**src/rtl/unsigned_approx_mul_pipe.sv**
```systemverilog
// Two-stage N x N unsigned multiplier with a per-transaction exact/approximate mode; the approximate mode truncates the low L rows of x.
// Latency 2 cycles. Valid/ready on both sides, with in_ready taken combinationally from out_ready (no skid buffer).
module unsigned_approx_mul_pipe #(
  parameter int N  = 8,
  parameter int L  = 2,
  parameter int CW = 16
) (
  input  logic            clk,
  input  logic            rst,
  input  logic            in_valid,
  output logic            in_ready,
  input  logic [N-1:0]    in_x,
  input  logic [N-1:0]    in_y,
  input  logic            in_exact,
  output logic            out_valid,
  input  logic            out_ready,
  output logic [2*N-1:0]  out_z,
  output logic            out_exact,
  input  logic            cnt_clr,
  output logic [CW-1:0]   approx_cnt
);

  localparam int W = 2 * N;

  logic          s1_en, s2_en;
  logic          s1_valid_q, s1_exact_q;
  logic [W-1:0]  s1_hi_d, s1_lo_d, s1_c_d;
  logic [W-1:0]  s1_hi_q, s1_lo_q, s1_c_q;
  logic          or_term;
  logic          out_valid_q, out_exact_q;
  logic [W-1:0]  out_z_d, out_z_q;
  logic [CW-1:0] cnt_d, cnt_q;

  assign s2_en    = !out_valid_q || out_ready;
  assign s1_en    = !s1_valid_q || s2_en;
  assign in_ready = s1_en;

  // hi: rows L..N-1, identical in both modes. lo: exact low rows. c: truncated low rows.
  always_comb begin
    s1_hi_d = (W'(in_y) * W'(in_x >> L)) << L;
    s1_lo_d = '0;
    s1_c_d  = '0;
    or_term = 1'b0;
    for (int i = 0; i < L; i++) begin
      for (int j = 0; j < N; j++) begin
        if (in_x[i] && in_y[j]) begin
          s1_lo_d = s1_lo_d + (W'(1) << (i + j));
          if (i + j >= N - 1) s1_c_d = s1_c_d + (W'(1) << (i + j));
          if (i + j == N - 2) or_term = 1'b1;
        end
      end
    end
    s1_c_d = s1_c_d + (W'(or_term) << (N - 1));
  end

  always_ff @(posedge clk or posedge rst) begin
    if (rst) begin
      s1_valid_q <= 1'b0;
      s1_exact_q <= 1'b0;
      s1_hi_q    <= '0;
      s1_lo_q    <= '0;
      s1_c_q     <= '0;
    end else if (s1_en) begin
      s1_valid_q <= in_valid;
      if (in_valid) begin
        s1_exact_q <= in_exact;
        s1_hi_q    <= s1_hi_d;
        s1_lo_q    <= s1_lo_d;
        s1_c_q     <= s1_c_d;
      end
    end
  end

  assign out_z_d = s1_hi_q + (s1_exact_q ? s1_lo_q : s1_c_q);

  always_ff @(posedge clk or posedge rst) begin
    if (rst) begin
      out_valid_q <= 1'b0;
      out_exact_q <= 1'b0;
      out_z_q     <= '0;
    end else if (s2_en) begin
      out_valid_q <= s1_valid_q;
      if (s1_valid_q) begin
        out_exact_q <= s1_exact_q;
        out_z_q     <= out_z_d;
      end
    end
  end

  always_comb begin
    cnt_d = cnt_q;
    if (cnt_clr) begin
      cnt_d = '0;
    end else if (out_valid_q && out_ready && !out_exact_q && (cnt_q != {CW{1'b1}})) begin
      cnt_d = cnt_q + CW'(1);
    end
  end

  always_ff @(posedge clk or posedge rst) begin
    if (rst) cnt_q <= '0;
    else     cnt_q <= cnt_d;
  end

  assign out_valid  = out_valid_q;
  assign out_exact  = out_exact_q;
  assign out_z      = out_z_q;
  assign approx_cnt = cnt_q;

endmodule
```
**config.mk**
```make
export PLATFORM = ihp-sg13g2
export DESIGN_NAME = unsigned_approx_mul_pipe
export DESIGN_NICKNAME = d
export VERILOG_FILES = /design/src/rtl/unsigned_approx_mul_pipe.sv
export SDC_FILE = /design/constraint.sdc
export NUM_CORES = 1
export LEC_CHECK = 0
export ABC_AREA = 1
export CORE_MARGIN = 20
export CORE_UTILIZATION = 60
export CTS_BUF_LIST = sg13g2_buf_2 sg13g2_buf_4 sg13g2_buf_8
export DETAILED_ROUTE_END_ITERATION = 16
export DONT_BUFFER_PORTS = 1
export PLACE_DENSITY = 0.87
export SLEW_MARGIN = 20
export SYNTH_ARGS = -nofsm -noshare
export SYNTH_HDL_FRONTEND = slang
export SYNTH_SLANG_ARGS = --single-unit
export TNS_END_PERCENT = 20
```
**constraint.sdc**
```tcl
create_clock -name clk -period 2.2 [get_ports clk]
set_clock_uncertainty 0.05 [all_clocks]
set_input_delay 0.11 -clock clk [delete_from_list [all_inputs] [get_ports clk]]
set_output_delay 0.11 -clock clk [all_outputs]
set_load 0.05 [all_outputs]
```
**ihp-sg13g2_excerpts/config.mk**
```make
# From ihp-sg13g2/config.mk (excerpt)
# A value set with ?= is a default, which the design's own settings replace.
export DONT_USE_CELLS += \
sg13g2_lgcp_1 \
sg13g2_sighold \
sg13g2_slgcp_1 \
sg13g2_dfrbp_2
export IO_PLACER_V ?= Metal2
export IO_PLACER_H ?= Metal3
export CORE_MARGIN ?= 17.5
export PLACE_DENSITY ?= 0.65
export MIN_ROUTING_LAYER    ?= Metal2
export MAX_ROUTING_LAYER    ?= Metal5
```
**ihp-sg13g2_excerpts/tech.lef**
```lef
# From ihp-sg13g2/lef/sg13g2_tech.lef (excerpt)
LAYER Metal2
  TYPE ROUTING ;
  DIRECTION VERTICAL ;
  PITCH 0.48 ;
  WIDTH 0.20 ;
END Metal2
LAYER Metal3
  TYPE ROUTING ;
  DIRECTION HORIZONTAL ;
  PITCH 0.42 ;
  WIDTH 0.20 ;
END Metal3
LAYER Metal4
  TYPE ROUTING ;
  DIRECTION VERTICAL ;
  PITCH 0.48 ;
  WIDTH 0.20 ;
END Metal4
LAYER Metal5
  TYPE ROUTING ;
  DIRECTION HORIZONTAL ;
  PITCH 0.42 ;
  WIDTH 0.20 ;
END Metal5
# From ihp-sg13g2/lef/sg13g2_stdcell.lef (excerpt)
SITE CoreSite
  CLASS CORE ;
  SIZE 0.48 BY 3.78 ;
END CoreSite
```
**ihp-sg13g2_excerpts/setRC.tcl**
```tcl
# From ihp-sg13g2/setRC.tcl (excerpt)
# Resistance in kohm and capacitance in pF, per um of wire. Final timing uses extracted values instead.
set_layer_rc -layer Metal2 -resistance 2.53519E-03 -capacitance 1.69121E-04
set_layer_rc -layer Metal3 -resistance 1.54329E-03 -capacitance 1.82832E-04
set_layer_rc -layer Metal4 -resistance 6.31424E-04 -capacitance 1.66454E-04
set_layer_rc -layer Metal5 -resistance 6.84051E-04 -capacitance 8.57431E-05
set_wire_rc -signal -resistance 2.07259E-03 -capacitance 1.73072E-04
set_wire_rc -clock -resistance 2.48603E-03 -capacitance 1.44812E-04
```
**ihp-sg13g2_excerpts/cells.lib**
```liberty
/* Excerpt of the cell library that the flow read, with its values unchanged. It holds, for a
   selection of cell families, the type with the most total area after synthesis. Some cells of the
   worst setup path after layout are included. Delay tables are given for some arcs of that path,
   cut to the rows and columns near its slews and loads. Other cells, attributes and tables are
   omitted. */
/* ihp-sg13g2/lib/sg13g2_stdcell_typ_1p20V_25C.lib */
library (sg13g2_stdcell_typ_1p20V_25C) {
  delay_model : table_lookup;
  capacitive_load_unit (1,pf);
  leakage_power_unit : "1pW";
  time_unit : "1ns";
  voltage_unit : "1V";
  nom_temperature : 25;
  nom_voltage : 1.2;
  operating_conditions (sg13g2_stdcell_typ_1p20V_25C) {
    process : 1;
    temperature : 25;
    voltage : 1.2;
  }
  lu_table_template (TIMING_DELAY_7x7ds1) {
    variable_1 : input_net_transition;
    variable_2 : total_output_net_capacitance;
  }
  cell (sg13g2_a21oi_1) {
    area : 9.072;
    cell_leakage_power : 114.477;
    pin (Y) {
      direction : "output";
      function : "!((A1*A2)+B1)";
    }
    pin (A1) {
      direction : "input";
      capacitance : 0.00301392;
      rise_capacitance : 0.00298592;
      fall_capacitance : 0.00304192;
    }
    pin (A2) {
      direction : "input";
      capacitance : 0.00304949;
      rise_capacitance : 0.00309582;
      fall_capacitance : 0.00300316;
    }
    pin (B1) {
      direction : "input";
      capacitance : 0.00287829;
      rise_capacitance : 0.0029488;
      fall_capacitance : 0.00280779;
    }
  }
  cell (sg13g2_and2_1) {
    area : 9.072;
    pin (X) {
      direction : "output";
      function : "(A*B)";
      timing () {
        related_pin : "A";
        timing_sense : positive_unate;
        timing_type : combinational;
        cell_rise (TIMING_DELAY_7x7ds1) {
          index_1 ("0.0186, 0.0966");
          index_2 ("0.001, 0.0234");
          values ( \
            "0.0662975, 0.135082", \
            "0.0984872, 0.168245" \
          );
        }
      }
    }
    pin (A) {
      direction : "input";
      capacitance : 0.00254256;
      rise_capacitance : 0.00254437;
      fall_capacitance : 0.00254074;
    }
    pin (B) {
      direction : "input";
      capacitance : 0.00253612;
      rise_capacitance : 0.0025895;
      fall_capacitance : 0.00248274;
    }
  }
  cell (sg13g2_buf_1) {
    area : 7.2576;
    pin (X) {
      direction : "output";
      function : "A";
      timing () {
        related_pin : "A";
        timing_sense : positive_unate;
        timing_type : combinational;
        cell_fall (TIMING_DELAY_7x7ds1) {
          index_1 ("0.0186, 0.0966");
          index_2 ("0.001, 0.0234");
          values ( \
            "0.0526983, 0.107891", \
            "0.0854813, 0.142136" \
          );
        }
      }
    }
    pin (A) {
      direction : "input";
      capacitance : 0.00226339;
      rise_capacitance : 0.00229273;
      fall_capacitance : 0.00223405;
    }
  }
  cell (sg13g2_dfrbpq_1) {
    area : 48.9888;
    cell_leakage_power : 510.516;
    pin (Q) {
      direction : "output";
      function : "IQ";
    }
    pin (CLK) {
      direction : "input";
      capacitance : 0.00276968;
      rise_capacitance : 0.00296935;
      fall_capacitance : 0.00253673;
    }
    pin (D) {
      direction : "input";
      capacitance : 0.00141962;
      rise_capacitance : 0.00140953;
      fall_capacitance : 0.00142972;
    }
    pin (RESET_B) {
      direction : "input";
      capacitance : 0.00508666;
      rise_capacitance : 0.00509659;
      fall_capacitance : 0.00507838;
    }
    ff (IQ,IQN) {
      clear : "RESET_B'";
      clocked_on : "CLK";
      next_state : "D";
    }
  }
  cell (sg13g2_inv_2) {
    area : 7.2576;
    pin (Y) {
      direction : "output";
      function : "!(A)";
      timing () {
        related_pin : "A";
        timing_sense : negative_unate;
        timing_type : combinational;
        cell_fall (TIMING_DELAY_7x7ds1) {
          index_1 ("0.0186, 0.0966");
          index_2 ("0.001, 0.0468, 0.078");
          values ( \
            "0.0173028, 0.0716669, 0.106156", \
            "0.0342181, 0.117249, 0.15504" \
          );
        }
      }
    }
    pin (A) {
      direction : "input";
      capacitance : 0.00567488;
      rise_capacitance : 0.0057764;
      fall_capacitance : 0.00557335;
    }
  }
  cell (sg13g2_nand2_1) {
    area : 7.2576;
    cell_leakage_power : 81.2456;
    pin (Y) {
      direction : "output";
      function : "!(A*B)";
      timing () {
        related_pin : "A";
        timing_sense : negative_unate;
        timing_type : combinational;
        cell_fall (TIMING_DELAY_7x7ds1) {
          index_1 ("0.0186, 0.0966");
          index_2 ("0.001, 0.0234, 0.039");
          values ( \
            "0.0301493, 0.124142, 0.187883", \
            "0.0529312, 0.165599, 0.230177" \
          );
        }
      }
    }
    pin (A) {
      direction : "input";
      capacitance : 0.00288593;
      rise_capacitance : 0.00292764;
      fall_capacitance : 0.00284422;
    }
    pin (B) {
      direction : "input";
      capacitance : 0.00297812;
      rise_capacitance : 0.00309603;
      fall_capacitance : 0.0028602;
    }
  }
  cell (sg13g2_nor2_2) {
    area : 10.8864;
    pin (Y) {
      direction : "output";
      function : "!(A+B)";
      timing () {
        related_pin : "B";
        timing_sense : negative_unate;
        timing_type : combinational;
        cell_rise (TIMING_DELAY_7x7ds1) {
          index_1 ("0.0186, 0.0966, 0.174");
          index_2 ("0.001, 0.0234");
          values ( \
            "0.0310609, 0.0993172", \
            "0.0515849, 0.133242", \
            "0.062146, 0.161613" \
          );
        }
      }
    }
    pin (A) {
      direction : "input";
      capacitance : 0.00580332;
      rise_capacitance : 0.0057576;
      fall_capacitance : 0.00584904;
    }
    pin (B) {
      direction : "input";
      capacitance : 0.00560432;
      rise_capacitance : 0.00575112;
      fall_capacitance : 0.00545751;
    }
  }
  cell (sg13g2_xnor2_1) {
    area : 14.5152;
    cell_leakage_power : 194.767;
    pin (Y) {
      direction : "output";
      function : "!(A^B)";
      timing () {
        related_pin : "A";
        timing_sense : non_unate;
        timing_type : combinational;
        cell_rise (TIMING_DELAY_7x7ds1) {
          index_1 ("0.0186, 0.0966, 0.174");
          index_2 ("0.001, 0.0234");
          values ( \
            "0.0543961, 0.186415", \
            "0.0819378, 0.218583", \
            "0.0990472, 0.246367" \
          );
        }
      }
    }
    pin (A) {
      direction : "input";
      capacitance : 0.00562179;
      rise_capacitance : 0.00565498;
      fall_capacitance : 0.0055886;
    }
    pin (B) {
      direction : "input";
      capacitance : 0.00508831;
      rise_capacitance : 0.00510961;
      fall_capacitance : 0.00506701;
    }
  }
}
```
# == Use of the excerpt's cells after synthesis ==
# synth_cell_usage
cell,n,area_um2
dfrbpq_1,63,3086.3
nand2_1,166,1204.8
xnor2_1,47,682.2
a21oi_1,57,517.1
and2_1,11,99.8
nor2_2,7,76.2
buf_1,10,72.6
types not in the excerpt (26),389,3566.9
all cells,750,9305.8

# == Slew, load and delay along the final worst setup path ==
# With extracted wires. A load is pins plus wire; the timer also models wire resistance, so a delay can differ from the table's value at that load.
# layout_path_start
path_type,input to register
port_arrival_ns,0.1100
# layout_arcs
cell,arc,edges,input_wire_delay_ns,input_slew_ns,fanout,load_pF,cell_delay_ns,out_arrival_ns
dlygate4sd2_1,A to X,rise to rise,0.0003,0.0006,4,0.0281,0.2392,0.3495
nand2_2,A to Y,rise to fall,0.0004,0.1208,2,0.0128,0.0854,0.4353
nor2_2,B to Y,fall to rise,0.0002,0.0640,3,0.0165,0.0956,0.5311
inv_2,A to Y,rise to fall,0.0001,0.0886,2,0.0091,0.0465,0.5777
nand2_1,A to Y,fall to rise,0.0001,0.0308,1,0.0050,0.0380,0.6158
and2_1,A to X,rise to rise,0.0000,0.0384,2,0.0093,0.1000,0.7159
nand2_2,A to Y,rise to fall,0.0001,0.0496,3,0.0138,0.0664,0.7823
buf_1,A to X,fall to fall,0.0001,0.0556,1,0.0087,0.0875,0.8699
nor2_2,B to Y,fall to rise,0.0002,0.0368,2,0.0132,0.0745,0.9446
nand2_2,A to Y,rise to fall,0.0001,0.0718,2,0.0145,0.0757,1.0203
nor2_2,B to Y,fall to rise,0.0002,0.0634,2,0.0115,0.0785,1.0990
nor2_2,B to Y,rise to fall,0.0001,0.0693,2,0.0071,0.0433,1.1424
nand2b_2,A_N to Y,fall to fall,0.0000,0.0349,1,0.0072,0.1063,1.2487
xor2_1,A to X,fall to fall,0.0001,0.0412,3,0.0162,0.1377,1.3865
nor2_2,B to Y,fall to rise,0.0003,0.1153,2,0.0148,0.1071,1.4938
xnor2_1,A to Y,rise to rise,0.0003,0.0903,2,0.0105,0.1377,1.6319
xnor2_1,A to Y,rise to rise,0.0001,0.1231,2,0.0112,0.1516,1.7835
inv_1,A to Y,rise to fall,0.0001,0.1260,1,0.0062,0.0640,1.8476
nand2_2,A to Y,fall to rise,0.0000,0.0433,2,0.0069,0.0359,1.8835
nand3_1,A to Y,rise to fall,0.0001,0.0342,3,0.0112,0.1118,1.9953
nand2_1,A to Y,fall to rise,0.0001,0.1130,1,0.0070,0.0702,2.0657
nand2b_2,B to Y,rise to fall,0.0001,0.0542,2,0.0073,0.0522,2.1180
nand3_1,A to Y,fall to rise,0.0000,0.0396,1,0.0040,0.0413,2.1594
nand2_1,A to Y,rise to fall,0.0000,0.0456,1,0.0024,0.0441,2.2035
# layout_capture
arrival_ns,2.2035
required_ns,2.3636
slack_ns,0.1601

==> results.toml <==
[power_and_ir_drop]
powerDensity_mw_per_mm2 = 386
intPower_mw = 2.80
p_sw_share_pct = 28.4
pwr-share-clk_pct = 21.8
power_frac_comb_pct = 23.0
seqPwrFrac_pct = 55.3
p_sw_mw = 1.11
leakagePower_nw = 361
ir_drop_mv = 11.1

[detailed_routing]
routed_wl_microns = 16700
dr_total_vias = 4713
route.detailed.wl_per_inst_microns = 20.4
drc = 0
ant_nets = 0
vias_per_cell = 5.75
drtIter0Drc = 241
dr.pass1.iters = 4

[synthesis]
synth_nets = 772
syn_inst = 750
synth_area_leaders = "dfrbpq_1 33%, nand2_1 13%, xnor2_1 7.3%"
yosysSeqAreaShare_pct = 33.2
ys_types = 33
yosysTopAreaCell = "dfrbpq_1"
syn_area_sq_mm = 0.00931
synth_top_area_share_pct = 33.2
ys_warn_count = 1
ys_ff_latch = 63
avgSynthCellArea_sq_um = 12.4

[timing]
finalSetupTns_ps = 0
fmax_ghz = 0.490
drv_slew = 0
max_slew_margin_pct = 88.7
fin_ws_ps = 160
fin_crit_ps = 2040
rsz0062_at_grt = "yes"
worst_slew_pin_slew_ps = 282
drv_fanout = 1
hold_viol_final = 0
finalSetupViolCount = 0
fin_crit_sh_pct = 92.7

[critical_path]
r2r_slack_ps = 190
crit_required_ps = 2360
startpoint = "in_y[0]"
worstSetupPathType = "primary input to register"
crit_path_end_kind = "register"
r2r-end = "approx_cnt[11]"
cp-start-kind = "primary input"
crit_end = "s1_lo_q[8]"
worstRegToRegCells = 20
crit_fanout = 5
r2r_start = "approx_cnt[2]"
cp.arrival_ps = 2200

[place]
io_buffers = 0
place_area_sq_mm = 0.00918
dp_slack_ps = -40.2
gp_congestion = 0.526
dp_hpwl_microns = 13100

[layout]
mostFrequentLayoutCells = "159 x nand2_1, 95 x inv_1, 66 x nor2_1, 62 x dfrbpq_1, 56 x a21oi_1"
layout-drive-gt1-share_pct = 9.89
antenna_cells = 0
post-route-util_pct = 67.4
final_area_sq_mm = 0.0101
area_growth_pct = 8.85
layout_commonest_cell = "nand2_1"
nets = 842

[floorplan]
fp.dieW_microns = 165
core_area_sq_mm = 0.0150
die_y_microns = 165
dieArea_sq_mm = 0.0271
fp-row-count = 32
nWellTaps = 0
start_util_pct = 61.9
io_pins = 57

[worst_hold_path]
hp-class = "primary input to register"

[flow_run]
maxCapViolations = 0

[clocking]
cts_buffer_depth = 2
cts.clk_slew.worst_paths_ps = 30
clock-sinks = 63
clk_latency_ps = 330
htreeDepth = 4
cts-root-buf = "buf_4"
cts_tree = "done"
cts_buffers = 17

[global_routing]
grt_use_total_pct = 8.29
grt_pass1_wl_microns = 26500
antenna_found_initial = 0
grt_start_max_net_pins = 17
grt_pass1_vias = 4563
grt_overflow = 0

[outcome]
outcome = "finished, violations left"
violations = "fanout limit"
## power by group through the flow
| stage | clock (mW) | sequential [mW] | combinational (mW) |
|---|---|---|---|
| 6_report | 0.850 | 2.16 | 0.898 |
| 5_1_grt | 0.914 | 2.19 | 1.00 |
| 4_1_cts | 0.864 | 2.17 | 0.867 |
| 3_5_place_dp | 0 | 2.18 | 0.830 |
| 3_3_place_gp | 0 | 2.17 | 0.793 |
| 2_1_floorplan | 0 | 2.13 | 0.726 |
## registers in the layout (all words and copies together), names as in the netlist
register / cells
approx_cnt: 16
out_exact: 1
out_valid: 1
out_z: 16
s1_c_q: 3
s1_exact_q: 1
s1_hi_q: 14
s1_lo_q: 10
s1_valid_q: 1
## cell usage after synthesis
cell type	count
nor3_2	2
nand2b_1	15
nor4_1	2
dfrbpq_1	63
buf_8	11
and4_1	1
xnor2_1	47
a221oi_1	1
and2_1	11
inv_1	95
a21oi_2	5
nand2b_2	5
nand2_2	26
buf_2	2
nor2_2	7
nand3_1	49
and3_1	4
nand2_1	166
a21oi_1	57
a21o_1	2
o21ai_1	21
nor2_1	69
buf_1	10
nand3b_1	2
nor2b_2	3
xor2_1	24
nor3_1	16
mux2_1	2
buf_4	3
nand4_1	1
nor2b_1	13
a22oi_1	6
or2_1	9
## routing by layer
metal   wire [microns]  vias to the layer above  part of all wire, %  global-route usage (%)
Metal1               -                     2543                    -                       -
Metal2            8940                     2044                   54                    21.2
Metal3            7060                      126                   42                    12.8
Metal4             695                        0                  4.2                   0.136
Metal5               0                        -                    0                       0
## worst min path at each step
stage,start,endpoint,slack (ps),cells past startpoint
after floorplan,in_exact,s1_exact_q,160,2
after global placement,cnt_clr,approx_cnt[15],120,1
after detailed placement,cnt_clr,approx_cnt[15],130,1
after CTS,out_ready,approx_cnt[14],2,3
after global routing,in_x[1],s1_lo_q[5],9,3
final,in_y[4],s1_lo_q[5],30,3
## layout make-up
type	count	area, sq um
multi-input combinational	566	5360
fill	772	4910
sequential	63	3090
timing repair buffer	77	764
inverter	95	519
clock buffer	17	392
clock inverter	1	5.44
## stage by stage
step                      hold slack, ps  std cells  power (mW)
after floorplan                      159        750        2.86
after global placement               120        761        2.97
after detailed placement             125        761        3.01
after CTS                           1.63        802        3.90
after global routing                8.99        819        4.10
final                               31.5        819        3.91
## critical path, stage by stage
cell and delay [ps]:
dlygate4sd2_1 240, nand2_2 90, nor2_2 100, inv_2 50, nand2_1 40, and2_1 100, nand2_2 70, buf_1 90
nor2_2 70, nand2_2 80, nor2_2 80, nor2_2 40, nand2b_2 110, xor2_1 140, nor2_2 110, xnor2_1 140
xnor2_1 150, inv_1 60, nand2_2 40, nand3_1 110, nand2_1 70, nand2b_2 50, nand3_1 40, nand2_1 40
## timing repair
| action | CTS | global route |
|---|---|---|
| gates cloned | 0 | 0 |
| hold buffers | 22 | 1 |
| gates resized for setup | 1 | 17 |
| setup buffers | 1 | 14 |
| endpoints found under the setup margin | 1 | 13 |
| pin swaps | 0 | 15 |
| hold endpoints to repair | 32 | 1 |
## cell families after synthesis
logic type	Yosys count	share of synthesized area, %
AND/OR/NAND/NOR	401	36.1
buffers and inverters	121	9.79
AO/OA/AOI/OAI	92	9.51
XOR/XNOR	71	11.1
flip-flops	63	33.2
multiplexers	2	0.390
(Power assumes the default switching activity.)
